`src/rtl/hardwired_control_unit_if.sv`:
```
// Control-unit <-> datapath strobe bundle. The master side is the sequencer; the slave side is
// the datapath, which supplies the latched IR and the memory-ready handshake.
interface hardwired_control_unit_if #(
  parameter int unsigned OPC_W = 5,
  parameter int unsigned NREG  = 16
);
  logic [31:0]      i_ir;
  logic             i_mem_ready;

  logic             o_pc_out;
  logic             o_mar_in;
  logic             o_inc_pc;
  logic             o_pc_in;
  logic             o_read;
  logic             o_mdr_in;
  logic             o_mdr_out;
  logic             o_ir_in;
  logic             o_y_in;
  logic             o_z_in;
  logic             o_zlow_out;
  logic             o_zhigh_out;
  logic             o_hi_in;
  logic             o_lo_in;
  logic [NREG-1:0]  o_reg_in_en;
  logic [NREG-1:0]  o_reg_out_en;
  logic [OPC_W-1:0] o_alu_op;
  logic             o_run;
  logic             o_illegal;

  modport master (
    input  i_ir, i_mem_ready,
    output o_pc_out, o_mar_in, o_inc_pc, o_pc_in, o_read, o_mdr_in, o_mdr_out, o_ir_in,
           o_y_in, o_z_in, o_zlow_out, o_zhigh_out, o_hi_in, o_lo_in,
           o_reg_in_en, o_reg_out_en, o_alu_op, o_run, o_illegal
  );

  modport slave (
    output i_ir, i_mem_ready,
    input  o_pc_out, o_mar_in, o_inc_pc, o_pc_in, o_read, o_mdr_in, o_mdr_out, o_ir_in,
           o_y_in, o_z_in, o_zlow_out, o_zhigh_out, o_hi_in, o_lo_in,
           o_reg_in_en, o_reg_out_en, o_alu_op, o_run, o_illegal
  );
endinterface

```
`src/rtl/hardwired_control_unit.sv`:
```
// Hardwired fetch/execute sequencer for the bus-based datapath. Fetch runs T0-T2; execute
// runs T3-T6 with strobes decoded from the state and the latched instruction register.
module hardwired_control_unit #(
  parameter int unsigned OPC_W = 5,
  parameter int unsigned NREG  = 16
) (
  input  logic                      i_clock,
  input  logic                      i_clear,
  hardwired_control_unit_if.master  bus
);

  localparam int unsigned RegW = $clog2(NREG);
  localparam int unsigned RaHi = 31 - OPC_W;
  localparam int unsigned RbHi = RaHi - RegW;
  localparam int unsigned RcHi = RbHi - RegW;

  localparam logic [OPC_W-1:0] OpcAluLo = OPC_W'(3);
  localparam logic [OPC_W-1:0] OpcAluHi = OPC_W'(12);
  localparam logic [OPC_W-1:0] OpcMul   = OPC_W'(15);
  localparam logic [OPC_W-1:0] OpcDiv   = OPC_W'(16);
  localparam logic [OPC_W-1:0] OpcNop   = OPC_W'(26);
  localparam logic [OPC_W-1:0] OpcHalt  = OPC_W'(27);

  typedef enum logic [3:0] {
    StRst,
    StT0,
    StT1,
    StT2,
    StT3,
    StT4,
    StT5,
    StT6,
    StHalt
  } state_e;

  state_e r_state;
  state_e w_state_next;

  logic [OPC_W-1:0] w_opc;
  logic [RegW-1:0]  w_ra;
  logic [RegW-1:0]  w_rb;
  logic [RegW-1:0]  w_rc;
  logic [NREG-1:0]  w_one;
  logic [NREG-1:0]  w_ra_oh;
  logic [NREG-1:0]  w_rb_oh;
  logic [NREG-1:0]  w_rc_oh;
  logic             w_is_alu;
  logic             w_is_muldiv;
  logic             w_is_nop;
  logic             w_is_halt;
  logic             w_unused_ir;

  assign w_opc = bus.i_ir[31 -: OPC_W];
  assign w_ra  = bus.i_ir[RaHi -: RegW];
  assign w_rb  = bus.i_ir[RbHi -: RegW];
  assign w_rc  = bus.i_ir[RcHi -: RegW];

  // Low immediate/unused instruction bits are not consumed by this sequencer.
  assign w_unused_ir = ^bus.i_ir[RcHi-RegW:0];

  assign w_one   = {{(NREG-1){1'b0}}, 1'b1};
  assign w_ra_oh = w_one << w_ra;
  assign w_rb_oh = w_one << w_rb;
  assign w_rc_oh = w_one << w_rc;

  assign w_is_alu    = (w_opc >= OpcAluLo) && (w_opc <= OpcAluHi);
  assign w_is_muldiv = (w_opc == OpcMul) || (w_opc == OpcDiv);
  assign w_is_nop    = (w_opc == OpcNop);
  assign w_is_halt   = (w_opc == OpcHalt);

  always_ff @(posedge i_clock or posedge i_clear) begin
    if (i_clear) begin
      r_state <= StRst;
    end else begin
      r_state <= w_state_next;
    end
  end

  always_comb begin
    w_state_next     = r_state;
    bus.o_pc_out     = 1'b0;
    bus.o_mar_in     = 1'b0;
    bus.o_inc_pc     = 1'b0;
    bus.o_pc_in      = 1'b0;
    bus.o_read       = 1'b0;
    bus.o_mdr_in     = 1'b0;
    bus.o_mdr_out    = 1'b0;
    bus.o_ir_in      = 1'b0;
    bus.o_y_in       = 1'b0;
    bus.o_z_in       = 1'b0;
    bus.o_zlow_out   = 1'b0;
    bus.o_zhigh_out  = 1'b0;
    bus.o_hi_in      = 1'b0;
    bus.o_lo_in      = 1'b0;
    bus.o_reg_in_en  = '0;
    bus.o_reg_out_en = '0;
    bus.o_alu_op     = '0;
    bus.o_run        = 1'b1;
    bus.o_illegal    = 1'b0;

    unique case (r_state)
      StRst: begin
        bus.o_run    = 1'b0;
        w_state_next = StT0;
      end
      StT0: begin
        bus.o_pc_out = 1'b1;
        bus.o_mar_in = 1'b1;
        bus.o_inc_pc = 1'b1;
        bus.o_z_in   = 1'b1;
        w_state_next = StT1;
      end
      StT1: begin
        // Read request is held across wait cycles; the PC update waits for the data.
        bus.o_read   = 1'b1;
        bus.o_mdr_in = 1'b1;
        if (bus.i_mem_ready) begin
          bus.o_zlow_out = 1'b1;
          bus.o_pc_in    = 1'b1;
          w_state_next   = StT2;
        end
      end
      StT2: begin
        bus.o_mdr_out = 1'b1;
        bus.o_ir_in   = 1'b1;
        w_state_next  = StT3;
      end
      StT3: begin
        if (w_is_alu || w_is_muldiv) begin
          bus.o_reg_out_en = w_rb_oh;
          bus.o_y_in       = 1'b1;
          w_state_next     = StT4;
        end else if (w_is_halt) begin
          w_state_next = StHalt;
        end else begin
          bus.o_illegal = ~w_is_nop;
          w_state_next  = StT0;
        end
      end
      StT4: begin
        bus.o_reg_out_en = w_rc_oh;
        bus.o_alu_op     = w_opc;
        bus.o_z_in       = 1'b1;
        w_state_next     = StT5;
      end
      StT5: begin
        bus.o_zlow_out = 1'b1;
        if (w_is_muldiv) begin
          bus.o_lo_in  = 1'b1;
          w_state_next = StT6;
        end else begin
          bus.o_reg_in_en = w_ra_oh;
          w_state_next    = StT0;
        end
      end
      StT6: begin
        bus.o_zhigh_out = 1'b1;
        bus.o_hi_in     = 1'b1;
        w_state_next    = StT0;
      end
      StHalt: begin
        bus.o_run = 1'b0;
      end
      default: begin
        bus.o_run    = 1'b0;
        w_state_next = StRst;
      end
    endcase
  end

endmodule

```
`src/flat_wrapper.sv`:
```
// flat-port wrapper written by rule: the top's interface ports become plain ports
module hardwired_control_unit_flat 
#(
  parameter int unsigned OPC_W = 5,
  parameter int unsigned NREG  = 16
)
  (i_clock, i_clear, bus_i_ir, bus_i_mem_ready, bus_o_pc_out, bus_o_mar_in, bus_o_inc_pc, bus_o_pc_in, bus_o_read, bus_o_mdr_in, bus_o_mdr_out, bus_o_ir_in, bus_o_y_in, bus_o_z_in, bus_o_zlow_out, bus_o_zhigh_out, bus_o_hi_in, bus_o_lo_in, bus_o_reg_in_en, bus_o_reg_out_en, bus_o_alu_op, bus_o_run, bus_o_illegal);
  hardwired_control_unit_if #(.OPC_W(OPC_W), .NREG(NREG)) bus_i ();
  input  logic i_clock;
  input  logic i_clear;
  input wire logic [$bits(bus_i.i_ir)-1:0] bus_i_ir;
  input wire logic [$bits(bus_i.i_mem_ready)-1:0] bus_i_mem_ready;
  output wire logic [$bits(bus_i.o_pc_out)-1:0] bus_o_pc_out;
  output wire logic [$bits(bus_i.o_mar_in)-1:0] bus_o_mar_in;
  output wire logic [$bits(bus_i.o_inc_pc)-1:0] bus_o_inc_pc;
  output wire logic [$bits(bus_i.o_pc_in)-1:0] bus_o_pc_in;
  output wire logic [$bits(bus_i.o_read)-1:0] bus_o_read;
  output wire logic [$bits(bus_i.o_mdr_in)-1:0] bus_o_mdr_in;
  output wire logic [$bits(bus_i.o_mdr_out)-1:0] bus_o_mdr_out;
  output wire logic [$bits(bus_i.o_ir_in)-1:0] bus_o_ir_in;
  output wire logic [$bits(bus_i.o_y_in)-1:0] bus_o_y_in;
  output wire logic [$bits(bus_i.o_z_in)-1:0] bus_o_z_in;
  output wire logic [$bits(bus_i.o_zlow_out)-1:0] bus_o_zlow_out;
  output wire logic [$bits(bus_i.o_zhigh_out)-1:0] bus_o_zhigh_out;
  output wire logic [$bits(bus_i.o_hi_in)-1:0] bus_o_hi_in;
  output wire logic [$bits(bus_i.o_lo_in)-1:0] bus_o_lo_in;
  output wire logic [$bits(bus_i.o_reg_in_en)-1:0] bus_o_reg_in_en;
  output wire logic [$bits(bus_i.o_reg_out_en)-1:0] bus_o_reg_out_en;
  output wire logic [$bits(bus_i.o_alu_op)-1:0] bus_o_alu_op;
  output wire logic [$bits(bus_i.o_run)-1:0] bus_o_run;
  output wire logic [$bits(bus_i.o_illegal)-1:0] bus_o_illegal;
  assign bus_i.i_ir = bus_i_ir;
  assign bus_i.i_mem_ready = bus_i_mem_ready;
  assign bus_o_pc_out = bus_i.o_pc_out;
  assign bus_o_mar_in = bus_i.o_mar_in;
  assign bus_o_inc_pc = bus_i.o_inc_pc;
  assign bus_o_pc_in = bus_i.o_pc_in;
  assign bus_o_read = bus_i.o_read;
  assign bus_o_mdr_in = bus_i.o_mdr_in;
  assign bus_o_mdr_out = bus_i.o_mdr_out;
  assign bus_o_ir_in = bus_i.o_ir_in;
  assign bus_o_y_in = bus_i.o_y_in;
  assign bus_o_z_in = bus_i.o_z_in;
  assign bus_o_zlow_out = bus_i.o_zlow_out;
  assign bus_o_zhigh_out = bus_i.o_zhigh_out;
  assign bus_o_hi_in = bus_i.o_hi_in;
  assign bus_o_lo_in = bus_i.o_lo_in;
  assign bus_o_reg_in_en = bus_i.o_reg_in_en;
  assign bus_o_reg_out_en = bus_i.o_reg_out_en;
  assign bus_o_alu_op = bus_i.o_alu_op;
  assign bus_o_run = bus_i.o_run;
  assign bus_o_illegal = bus_i.o_illegal;
  hardwired_control_unit #(.OPC_W(OPC_W), .NREG(NREG)) u_core (.i_clock(i_clock), .i_clear(i_clear), .bus(bus_i));
endmodule
```
`config.mk`:
```
export PLATFORM = asap7
export DESIGN_NAME = hardwired_control_unit_flat
export DESIGN_NICKNAME = d
export VERILOG_FILES = /design/src/rtl/hardwired_control_unit_if.sv /design/src/rtl/hardwired_control_unit.sv /design/src/flat_wrapper.sv
export SDC_FILE = /design/constraint.sdc
export NUM_CORES = 1
export LEC_CHECK = 0
export ABC_CLOCK_PERIOD_IN_PS = 300
export BUFFER_PORTS_ARGS = -buffer_cell BUFx4_ASAP7_75t_R
export CORE_UTILIZATION = 41
export CORNER = TC
export CTS_CLUSTER_DIAMETER = 50
export DETAILED_ROUTE_END_ITERATION = 10
export GPL_TIMING_DRIVEN = 0
export PLACE_DENSITY = 0.89
export SYNTH_ARGS = -nofsm -noshare
export SYNTH_HDL_FRONTEND = slang
export SYNTH_SLANG_ARGS = --single-unit
export TNS_END_PERCENT = 5
```
`constraint.sdc`:
```
# times in ps, capacitances in fF
create_clock -name i_clock -period 300 [get_ports i_clock]
set_input_delay 30 -clock i_clock [delete_from_list [all_inputs] [get_ports i_clock]]
set_output_delay 30 -clock i_clock [all_outputs]
set_load 2 [all_outputs]
```
==> qor.txt, run 1 <==
final setup margin: -7.84 ps
gpl congestion: 0.527
Sequential Power Share: 0.108
DR iter-0 viols: 37
RSZ-0062 raised after global routing: true
Post-DP HPWL: 342 um
Die Area: 60.5 um2
Slew @ Worst Pin: 46.7 ps
Max-cap violations: 0
I/O pin total: 88
largest register by flop count: u_core.r_state
DR WL/cell: 1.58 um
Hold Slack: 6.48 ps
Final Cell Area: 23.7 um2
Synth Register Bits: 4
Int Pwr: 154 uW
WP data arrival: 278 ps
ant diodes: 0
minimum clock period: 308 ps
Cells after Synth: 141
Power Density: 10,800 mW/mm2
Final Slew Violations: 0
Worst slew margin: 0.854
Placed Area: 22.3 um2
core area: 32.5 um2
Slowest-stage cell, CP: DFFASRHQNx1
Layout Nets: 262
top flop regs: u_core.r_state (4)
Cell Area, Synth: 13.7 um2
max reg flops: 4
combinational power share: 0.829
most common cell after layout, fill and taps aside: BUFx4
initial core utilization: 0.422
share of layout cells above drive strength 1: 0.573
Routed WL: 421 um
clock tree buffer depth: 2
clock power share: 0.063
drt drc: 0
CP cell instances: INVx3 > OR4x1 > AO221x1 > OR3x2 > NOR2x1 > BUFx4f
Peak supply drop: 9.43 mV
Via density: 6.26
status: finished with violations
total CTS buffers: 3
crit path capture type: output pin
Area Growth Syn to Fin: 73.2%
Die Ht: 7.78 um
worst-path fanout max: 4
largest net degree at the start of global routing: 12
Setup CP Type: flop to output pin
Vias: 1,672
clock skew: 1.74 ps
CP required: 270 ps
clock latency on the worst-skew pair: 34 ps
ANT nets after route: 0
LEAKAGE: 0.0276 uW
crit-path max cell delay: 68 ps
Setup crit start kind: flop
library cells used by synthesis: 23
FP Rows: 21
register area share after synthesis: 0.111
clk sinks: 4
Net Switching: 103 uW
Final setup viols: 32
clock-pin slew on the worst setup and hold paths: 10 ps
Root Driver: BUFx2
Hold WC Path Type: primary input to asynchronous set/reset pin
first-pass GRT wire length: 667 um
Syn Area/Cell: 0.0971 um2
htree depth: 1
failing checks: setup timing
vias in the first global route: 1,563
IO buf count: 71
global route total overflow: 0
sw frac: 0.402
Initial DRT Pass Iterations: 2
most frequent cells in the layout: 42 x BUFx4, 29 x BUFx4f, 23 x NOR2x1, 17 x INVx1, 17 x AND2x2
fmax: 3250 MHz
period utilization: 1.03
Fin. Hold Viols: 0
DIE WIDTH: 7.78 um
CTS tree: built
gr usage total: 0.0853
YS warnings: 1
metrics by stage:
stage	instances	power (uW)	worst slack, ps	util	setup TNS, ps
3_3_place_gp	257	213	1.35	0.687	0
3_5_place_dp	257	214	0.449	0.687	0
5_1_grt	267	267	-12.7	0.730	-337
4_1_cts	267	254	-6.21	0.728	-132
6_report	267	257	-7.84	0.730	-173
2_1_floorplan	144	147	35.9	-	0
metal layers:
metal  vias up  GRT usage  routed length [um]
M7           -          0                   0
M6           0          0                   0
M5           0     0.0465                  33
M4          38     0.0266                  52
M3         153      0.178                 198
M2         818      0.166                 137
M1         663          -                   -
final cells by class:
class,count,area [um2]
Fill cell,182,8.75
Timing Repair Buffer,77,8.25
Clock buffer,3,0.219
Tie cell,4,0.175
Buffer,11,0.919
Inverter,20,0.948
Multi-Input combinational cell,106,10.5
Tap cell,42,1.22
Sequential cell,4,1.52
cell families (layout without fill, tap and decap cells):
kind of cell    count (synthesis)  in the layout  share of synthesized area
buf+inv                        31            111                      0.131
other cells                     1              4                    0.00319
xor+xnor                        2              2                     0.0234
simple gates                   75             76                      0.492
flops                           4              4                      0.111
compound gates                 28             28                      0.240
worst max-delay path, delay by kind of cell (launching register included):
kind,cells,cell delay (ps)
simple gates,3,100
flops,1,68
buf+inv,2,33
compound gates,1,40
power by group through the flow:
stage               sequential [uW]  clock, uW  combinational [uW]
finish                         27.8       16.2                 213
global route                   28.1       16.8                 222
CTS                            27.7       16.3                 210
detailed placement             30.7          0                 184
global placement               30.6          0                 182
floorplan                      29.6          0                 118
cell usage after synthesis:
| cell | count | area (um2) |
|---|---|---|
| AND2x2 | 17 | 1.49 |
| AND3x1 | 15 | 1.31 |
| AND4x1 | 7 | 0.714 |
| AO21x1 | 1 | 0.0875 |
| AO221x1 | 1 | 0.146 |
| AO22x1 | 4 | 0.525 |
| AO32x1 | 14 | 1.63 |
| BUFx2 | 10 | 0.729 |
| BUFx6f | 1 | 0.146 |
| DFFASRHQNx1 | 4 | 1.52 |
| INVx1 | 18 | 0.787 |
| INVx2 | 1 | 0.0583 |
| INVx3 | 1 | 0.0729 |
| NAND2x1 | 2 | 0.175 |
| NOR2x1 | 23 | 2.01 |
| OA211x2 | 5 | 0.583 |
| OA21x2 | 3 | 0.306 |
| OR2x2 | 3 | 0.262 |
| OR3x1 | 3 | 0.262 |
| OR3x2 | 4 | 0.408 |
| OR4x1 | 1 | 0.102 |
| TIEHIx1 | 1 | 0.0437 |
| XOR2x2 | 2 | 0.321 |
final timing paths:
| path | start | end | slack [ps] | depth (start not counted) |
|---|---|---|---|---|
| max in group asynchronous | i_clear | u_core.r_state[1] | 280 | 2 |
| min reg2reg | u_core.r_state[1] | u_core.r_state[3] | 98 | 2 |
| max | u_core.r_state[0] | bus_o_reg_in_en[15] | -8 | 6 |
| min in group i_clock | bus_i_ir[31] | u_core.r_state[3] | 65 | 4 |
| min | i_clear | u_core.r_state[0] | 6 | 2 |
| max reg2reg | u_core.r_state[0] | u_core.r_state[1] | 84 | 6 |
repair_timing:
item,4_1_cts,5_1_grt
endpoints found under the hold margin,0,0
resized for setup,34,3
hold buffers,0,0
gates cloned,1,0
pin swaps,28,9
setup buffers,6,0
endpoints found under the setup margin,32,33
Power figures use the tool's default switching activity.
==> inputs of run 2 (changes only) <==
--- a/config.mk
+++ b/config.mk
@@ -5,14 +5,15 @@
 export SDC_FILE = /design/constraint.sdc
 export NUM_CORES = 1
 export LEC_CHECK = 0
+export ABC_AREA = 1
 export ABC_CLOCK_PERIOD_IN_PS = 300
 export BUFFER_PORTS_ARGS = -buffer_cell BUFx4_ASAP7_75t_R
-export CORE_UTILIZATION = 41
+export CORE_UTILIZATION = 46
 export CORNER = TC
 export CTS_CLUSTER_DIAMETER = 50
 export DETAILED_ROUTE_END_ITERATION = 10
 export GPL_TIMING_DRIVEN = 0
-export PLACE_DENSITY = 0.89
+export PLACE_DENSITY = 0.9
 export SYNTH_ARGS = -nofsm -noshare
 export SYNTH_HDL_FRONTEND = slang
 export SYNTH_SLANG_ARGS = --single-unit
==> qor.txt, run 2 <==
status: finished, final reports clean (was finished with violations)
Syn Area/Cell: 0.102 um2 (was 0.0971 um2)
Final setup viols: 0 (was 32)
clock tree buffer depth: 2 (unchanged)
most frequent cells in the layout: 60 x BUFx4, 33 x OR3x1, 21 x INVx1, 21 x OAI21x1 (was 42 x BUFx4, 29 x BUFx4f, 23 x NOR2x1, 17 x INVx1, 17 x AND2x2)
grt M3 use: 0.178 (about the same)
gpl congestion: 0.564 (was 0.527)
Via density: 6.13 (was 6.26)
gr usage total: 0.0848 (was 0.0853)
share of synthesized registers carrying an async set or reset: 1.00 (unchanged)
Setup crit start kind: flop (unchanged)
Final Cell Area: 28.1 um2 (was 23.7 um2)
ANT nets after route: 0 (unchanged)
Die Ht: 8.29 um (was 7.78 um)
Root Driver: BUFx2 (unchanged)
Setup CP Type: flop to output pin (unchanged)
Final Slew Violations: 0 (unchanged)
htree depth: 1 (unchanged)
final setup margin: 2.11 ps (was -7.84 ps)
YS warnings: 1 (unchanged)
r2r setup slk: 69 ps (was 84 ps)
worst slack, placed: 2.18 ps (was 0.449 ps)
Synth top cells by count: 33 x OR3x1, 22 x INVx1, 21 x OAI21x1 (was 23 x NOR2x1, 18 x INVx1, 17 x AND2x2)
period utilization: 0.993 (was 1.03)
max reg flops: 4 (unchanged)
library cells used by synthesis: 21 (was 23)
total negative slack: 0 ps (was -173 ps)
Max-cap violations: 0 (unchanged)
Worst slew margin: 0.805 (was 0.854)
M4 Resource Use GR: 0.0439 (was 0.0266)
DR iter-0 viols: 27 (was 37)
Yosys top cell by area: OR3x1 (was NOR2x1)
DR WL/cell: 1.55 um (was 1.58 um)
Slew @ Worst Pin: 62.5 ps (was 46.7 ps)
Slowest-stage cell, CP: DFFASRHQNx1 (unchanged)
Util after Layout: 0.723 (was 0.730)
DIE WIDTH: 8.29 um (was 7.78 um)
Die Area: 68.7 um2 (was 60.5 um2)
largest register by flop count: u_core.r_state (unchanged)
Post-DP HPWL: 400 um (was 342 um)
core area: 38.9 um2 (was 32.5 um2)
ant diodes: 0 (unchanged)
fmax: 3360 MHz (was 3250 MHz)
Hold WC Path Type: primary input to asynchronous set/reset pin (unchanged)
Placed Area: 26.5 um2 (was 22.3 um2)
GR Layer Usage M2: 0.158 (was 0.166)
RSZ-0062 raised after global routing: true (unchanged)
Vias: 1,888 (was 1,672)
Synth Register Bits: 4 (unchanged)
Post-Place Cells: 295 (was 257)
Cells after Synth: 179 (was 141)
initial core utilization: 0.468 (was 0.422)
minimum clock period: 298 ps (was 308 ps)
Power Density: 9540 mW/mm2 (was 10,800 mW/mm2)
top flop regs: u_core.r_state (4) (unchanged)
WP data arrival: 268 ps (was 278 ps)
Peak supply drop: 2.48 mV (was 9.43 mV)
clock skew: 1.15 ps (was 1.74 ps)
total CTS buffers: 3 (unchanged)
Routed WL: 478 um (was 421 um)
vias in the first global route: 1,796 (was 1,563)
Yosys top cell area share: 0.159 (was 0.147)
crit path capture type: output pin (unchanged)
Area Growth Syn to Fin: 54.4% (was 73.2%)
clock latency on the worst-skew pair: 34 ps (about the same)
Fin. Hold Viols: 0 (unchanged)
Final Non-Filler Cells: 308 (was 267)
Initial DRT Pass Iterations: 3 (was 2)
Layout Nets: 299 (was 262)
most frequent cell after synthesis: OR3x1 (was NOR2x1)
Synth Flop Type: DFFASRHQNx1 (unchanged)
global routing's busiest layer: M3 (unchanged)
clock-pin slew on the worst setup and hold paths: 10 ps (about the same)
global route total overflow: 0 (unchanged)
first-pass GRT wire length: 772 um (was 667 um)
worst-path fanout max: 8 (was 4)
drt drc: 0 (unchanged)
FP Rows: 23 (was 21)
LEAKAGE: 0.0301 uW (was 0.0276 uW)
I/O pin total: 88 (unchanged)
clk sinks: 4 (unchanged)
CP cell instances: INVx3 > NOR2x2 > AND3x4 > NAND2x2 > NOR3x1 > BUFx4 (was INVx3 > OR4x1 > AO221x1 > OR3x2 > NOR2x1 > BUFx4f)
CTS tree: built (unchanged)
share of layout cells above drive strength 1: 0.424 (was 0.573)
register area share after synthesis: 0.0833 (was 0.111)
CP required: 270 ps (about the same)
IO buf count: 67 (was 71)
largest net degree at the start of global routing: 11 (was 12)
most common cell after layout, fill and taps aside: BUFx4 (unchanged)
top post-synthesis cells by area: OR3x1 16%, NOR3x1 15%, OAI21x1 13% (was NOR2x1 15%, AO32x1 12%, DFFASRHQNx1 11%)
Cell Area, Synth: 18.2 um2 (was 13.7 um2)
crit-path max cell delay: 68 ps (about the same)
run 2: worst max-delay path, delay by kind of cell (launching register included):
family | cells | cell delay [ps]
buffers and inverters | 2 | 47
and+or+nand+nor | 4 | 115
DFF | 1 | 68
run 2: logic make-up (layout without fill, tap and decap cells):
family / Yosys count / in the layout / synth area share
AND/OR/NAND/NOR: 107 / 107 / 0.615
buffers and inverters: 40 / 120 / 0.130
AO/OA/AOI/OAI: 27 / 27 / 0.170
flip-flops: 4 / 4 / 0.0833
other: 1 / 4 / 0.00240
run 2: what timing repair did:
action,CTS,global route
endpoints found under the setup margin,36,31
gates resized for setup,5,8
hold buffers,0,0
pin swaps,2,2
setup buffers,5,6
run 2: routing by layer:
layer	share of wire	routed length (um)
M3	0.50	238
M4	0.15	72
M2	0.29	139
M5	0.059	28
M7	0	0
M6	0	0
run 2: worst paths after layout:
kind	end	depth (start not counted)	startpoint
setup / recovery	bus_o_reg_in_en[7]	6	u_core.r_state[3]
hold reg to reg	u_core.r_state[0]	4	u_core.r_state[1]
setup reg to reg	u_core.r_state[0]	7	u_core.r_state[3]
min in group i_clock	u_core.r_state[0]	3	bus_i_mem_ready
max in group asynchronous	u_core.r_state[0]	2	i_clear
hold / removal	u_core.r_state[3]	2	i_clear
run 2: power breakdown:
part,internal [uW],switching [uW],total (uW)
clock,10.0,6.18,16.2
combinational,107,115,222
sequential,22.6,7.84,30.4
run 2: area by class of cell:
class / count / area, um2
Timing Repair Buffer: 78 / 8.08
Tie cell: 4 / 0.175
Clock buffer: 3 / 0.219
Tap cell: 46 / 1.34
Sequential cell: 4 / 1.52
Inverter: 24 / 1.11
Fill cell: 185 / 10.8
Multi-Input combinational cell: 134 / 14.5
Buffer: 15 / 1.22
run 2: through the flow:
stage                     power [uW]  hold WS (ps)
after detailed placement         228          43.5
after CTS                        254          7.03
after global routing             279          7.12
after global placement           226          43.6
after floorplan                  163          17.5
final                            268          6.79
==> inputs of run 3 (changes only) <==
--- a/config.mk
+++ b/config.mk
@@ -8,12 +8,13 @@
 export ABC_AREA = 1
 export ABC_CLOCK_PERIOD_IN_PS = 300
 export BUFFER_PORTS_ARGS = -buffer_cell BUFx4_ASAP7_75t_R
-export CORE_UTILIZATION = 46
+export CORE_UTILIZATION = 25
 export CORNER = TC
+export CTS_BUF_LIST = BUFx8_ASAP7_75t_R BUFx16f_ASAP7_75t_R
 export CTS_CLUSTER_DIAMETER = 50
 export DETAILED_ROUTE_END_ITERATION = 10
 export GPL_TIMING_DRIVEN = 0
-export PLACE_DENSITY = 0.9
+export PLACE_DENSITY = 0.59
 export SYNTH_ARGS = -nofsm -noshare
 export SYNTH_HDL_FRONTEND = slang
 export SYNTH_SLANG_ARGS = --single-unit
==> qor.txt, run 3 (synthesis gave the netlist of run 2 again) <==
status: finished with violations (was finished, final reports clean)
failing checks: setup timing
worst slack, placed: 0.533 ps (was 2.18 ps)
top flop regs: u_core.r_state (4) (unchanged)
Vias: 1,821 (was 1,888)
Area Growth Syn to Fin: 54.8% (was 54.4%)
clock tree buffer depth: 2 (unchanged)
Layout Nets: 291 (was 299)
Worst slew margin: 0.806 (was 0.805)
crit path capture type: output pin (unchanged)
LEAKAGE: 0.0292 uW (was 0.0301 uW)
final setup margin: -1.49 ps (was 2.11 ps)
Routed WL: 472 um (was 478 um)
Final Cell Area: 28.2 um2 (was 28.1 um2)
clk sinks: 4 (unchanged)
initial core utilization: 0.257 (was 0.468)
minimum clock period: 301 ps (was 298 ps)
Fin. Hold Viols: 0 (unchanged)
core area: 71.0 um2 (was 38.9 um2)
clock latency on the worst-skew pair: 40 ps (was 34 ps)
Placed Area: 27.0 um2 (was 26.5 um2)
global route total overflow: 0 (unchanged)
clock skew: 0.610 ps (was 1.15 ps)
max reg flops: 4 (unchanged)
DIE WIDTH: 10.5 um (was 8.29 um)
FP Rows: 31 (was 23)
Peak supply drop: 2.99 mV (was 2.48 mV)
RSZ-0062 raised after global routing: true (unchanged)
Setup CP Type: flop to output pin (unchanged)
Max-cap violations: 0 (unchanged)
htree depth: 1 (unchanged)
gpl congestion: 0.568 (was 0.564)
DR WL/cell: 1.49 um (was 1.55 um)
Final setup viols: 17 (was 0)
worst-path fanout max: 8 (unchanged)
Die Ht: 10.5 um (was 8.29 um)
first-pass GRT wire length: 752 um (was 772 um)
IO buf count: 67 (unchanged)
largest net degree at the start of global routing: 11 (unchanged)
Via density: 5.76 (was 6.13)
most frequent cells in the layout: 53 x BUFx4, 33 x OR3x1, 21 x INVx1, 21 x OAI21x1 (was 60 x BUFx4, 33 x OR3x1, 21 x INVx1, 21 x OAI21x1)
Initial DRT Pass Iterations: 2 (was 3)
Post-DP HPWL: 419 um (was 400 um)
most common cell after layout, fill and taps aside: BUFx4 (unchanged)
largest register by flop count: u_core.r_state (unchanged)
CTS Hold Bufs: 0 (unchanged)
clock-pin slew on the worst setup and hold paths: 9 ps (was 10 ps)
period utilization: 1.00 (was 0.993)
ANT nets after route: 0 (unchanged)
gr usage total: 0.0507 (was 0.0848)
total CTS buffers: 3 (unchanged)
Hold WC Path Type: primary input to asynchronous set/reset pin (unchanged)
drt drc: 0 (unchanged)
CTS tree: built (unchanged)
ant diodes: 0 (unchanged)
Slew @ Worst Pin: 62.2 ps (was 62.5 ps)
CP required: 270 ps (about the same)
DR iter-0 viols: 51 (was 27)
Setup crit start kind: flop (unchanged)
vias in the first global route: 1,724 (was 1,796)
Power Density: 9840 mW/mm2 (was 9540 mW/mm2)
fmax: 3320 MHz (was 3360 MHz)
Final Slew Violations: 0 (unchanged)
WP data arrival: 271 ps (was 268 ps)
Root Driver: BUFx8 (was BUFx2)
share of layout cells above drive strength 1: 0.406 (was 0.424)
Die Area: 111 um2 (was 68.7 um2)
I/O pin total: 88 (unchanged)
==> run 3: changes by cell type in the layout (fill, tap and decap cells not counted) <==
cell    previous run  this run
BUFx4             60        53
BUFx4f             7        14
BUFx3             12         6
BUFx2             13        10
BUFx8              0         3
BUFx6f             4         2
==> run 3: repair_timing <==
item | CTS | global route
setup endpoints to repair | 37 | 35
setup buffers | 3 | 0
resized for setup | 6 | 15
pin swaps | 3 | 4
==> run 3: final timing paths <==
path                            slack, ps                 end  cells past startpoint               from
worst max-delay path                   -1  bus_o_reg_in_en[6]                      6  u_core.r_state[3]
max in group asynchronous             288   u_core.r_state[1]                      2            i_clear
worst min register to register        104   u_core.r_state[3]                      4  u_core.r_state[3]
worst min-delay path                    1   u_core.r_state[0]                      2            i_clear
worst max register to register         72   u_core.r_state[0]                      7  u_core.r_state[3]
min in group i_clock                   23   u_core.r_state[0]                      3    bus_i_mem_ready
==> run 3: critical path, stage by stage (launching register included) <==
cell and delay, ps:
DFFASRHQNx1 67, INVx3 18, NOR2x2 20, AND3x4 39, NAND2x2 34, NOR3x1 20
BUFx4 30
==> run 3: report_power, final <==
group / internal (uW) / switching [uW] / leakage [uW]
sequential: 22.6 / 8.65 / 0.000653
clock: 33.6 / 7.21 / 0.000716
combinational: 95.9 / 109 / 0.0279
total: 152 / 125 / 0.0292
==> run 3: metrics by stage <==
stage,setup TNS [ps],std cells,total power (uW),util,hold slack [ps]
6_report,-14.5,316,277,0.397,1.13
2_1_floorplan,0,182,163,-,17.5
4_1_cts,-63.3,316,278,0.393,1.79
3_5_place_dp,0,311,229,0.380,43.9
3_3_place_gp,0,311,229,0.380,43.7
5_1_grt,-282,316,290,0.397,3.02
==> run 3: per-layer routing <==
| layer | track usage | vias to the layer above | wire length [um] |
|---|---|---|---|
| M7 | 0 | - | 0 |
| M6 | 0 | 0 | 0 |
| M5 | 0.0256 | 0 | 38 |
| M4 | 0.0228 | 43 | 53 |
| M3 | 0.0950 | 106 | 213 |
| M2 | 0.105 | 910 | 168 |
| M1 | - | 762 | - |
==> run 3: cell type report <==
type,instances,area (um2)
well taps,62,1.81
tie cells,4,0.175
clock buffers,3,0.525
flip-flops and latches,4,1.52
multi-input cells,134,14.5
fillers,371,42.8
inverters,24,1.11
plain buffers,15,1.22
repair buffers,70,7.36
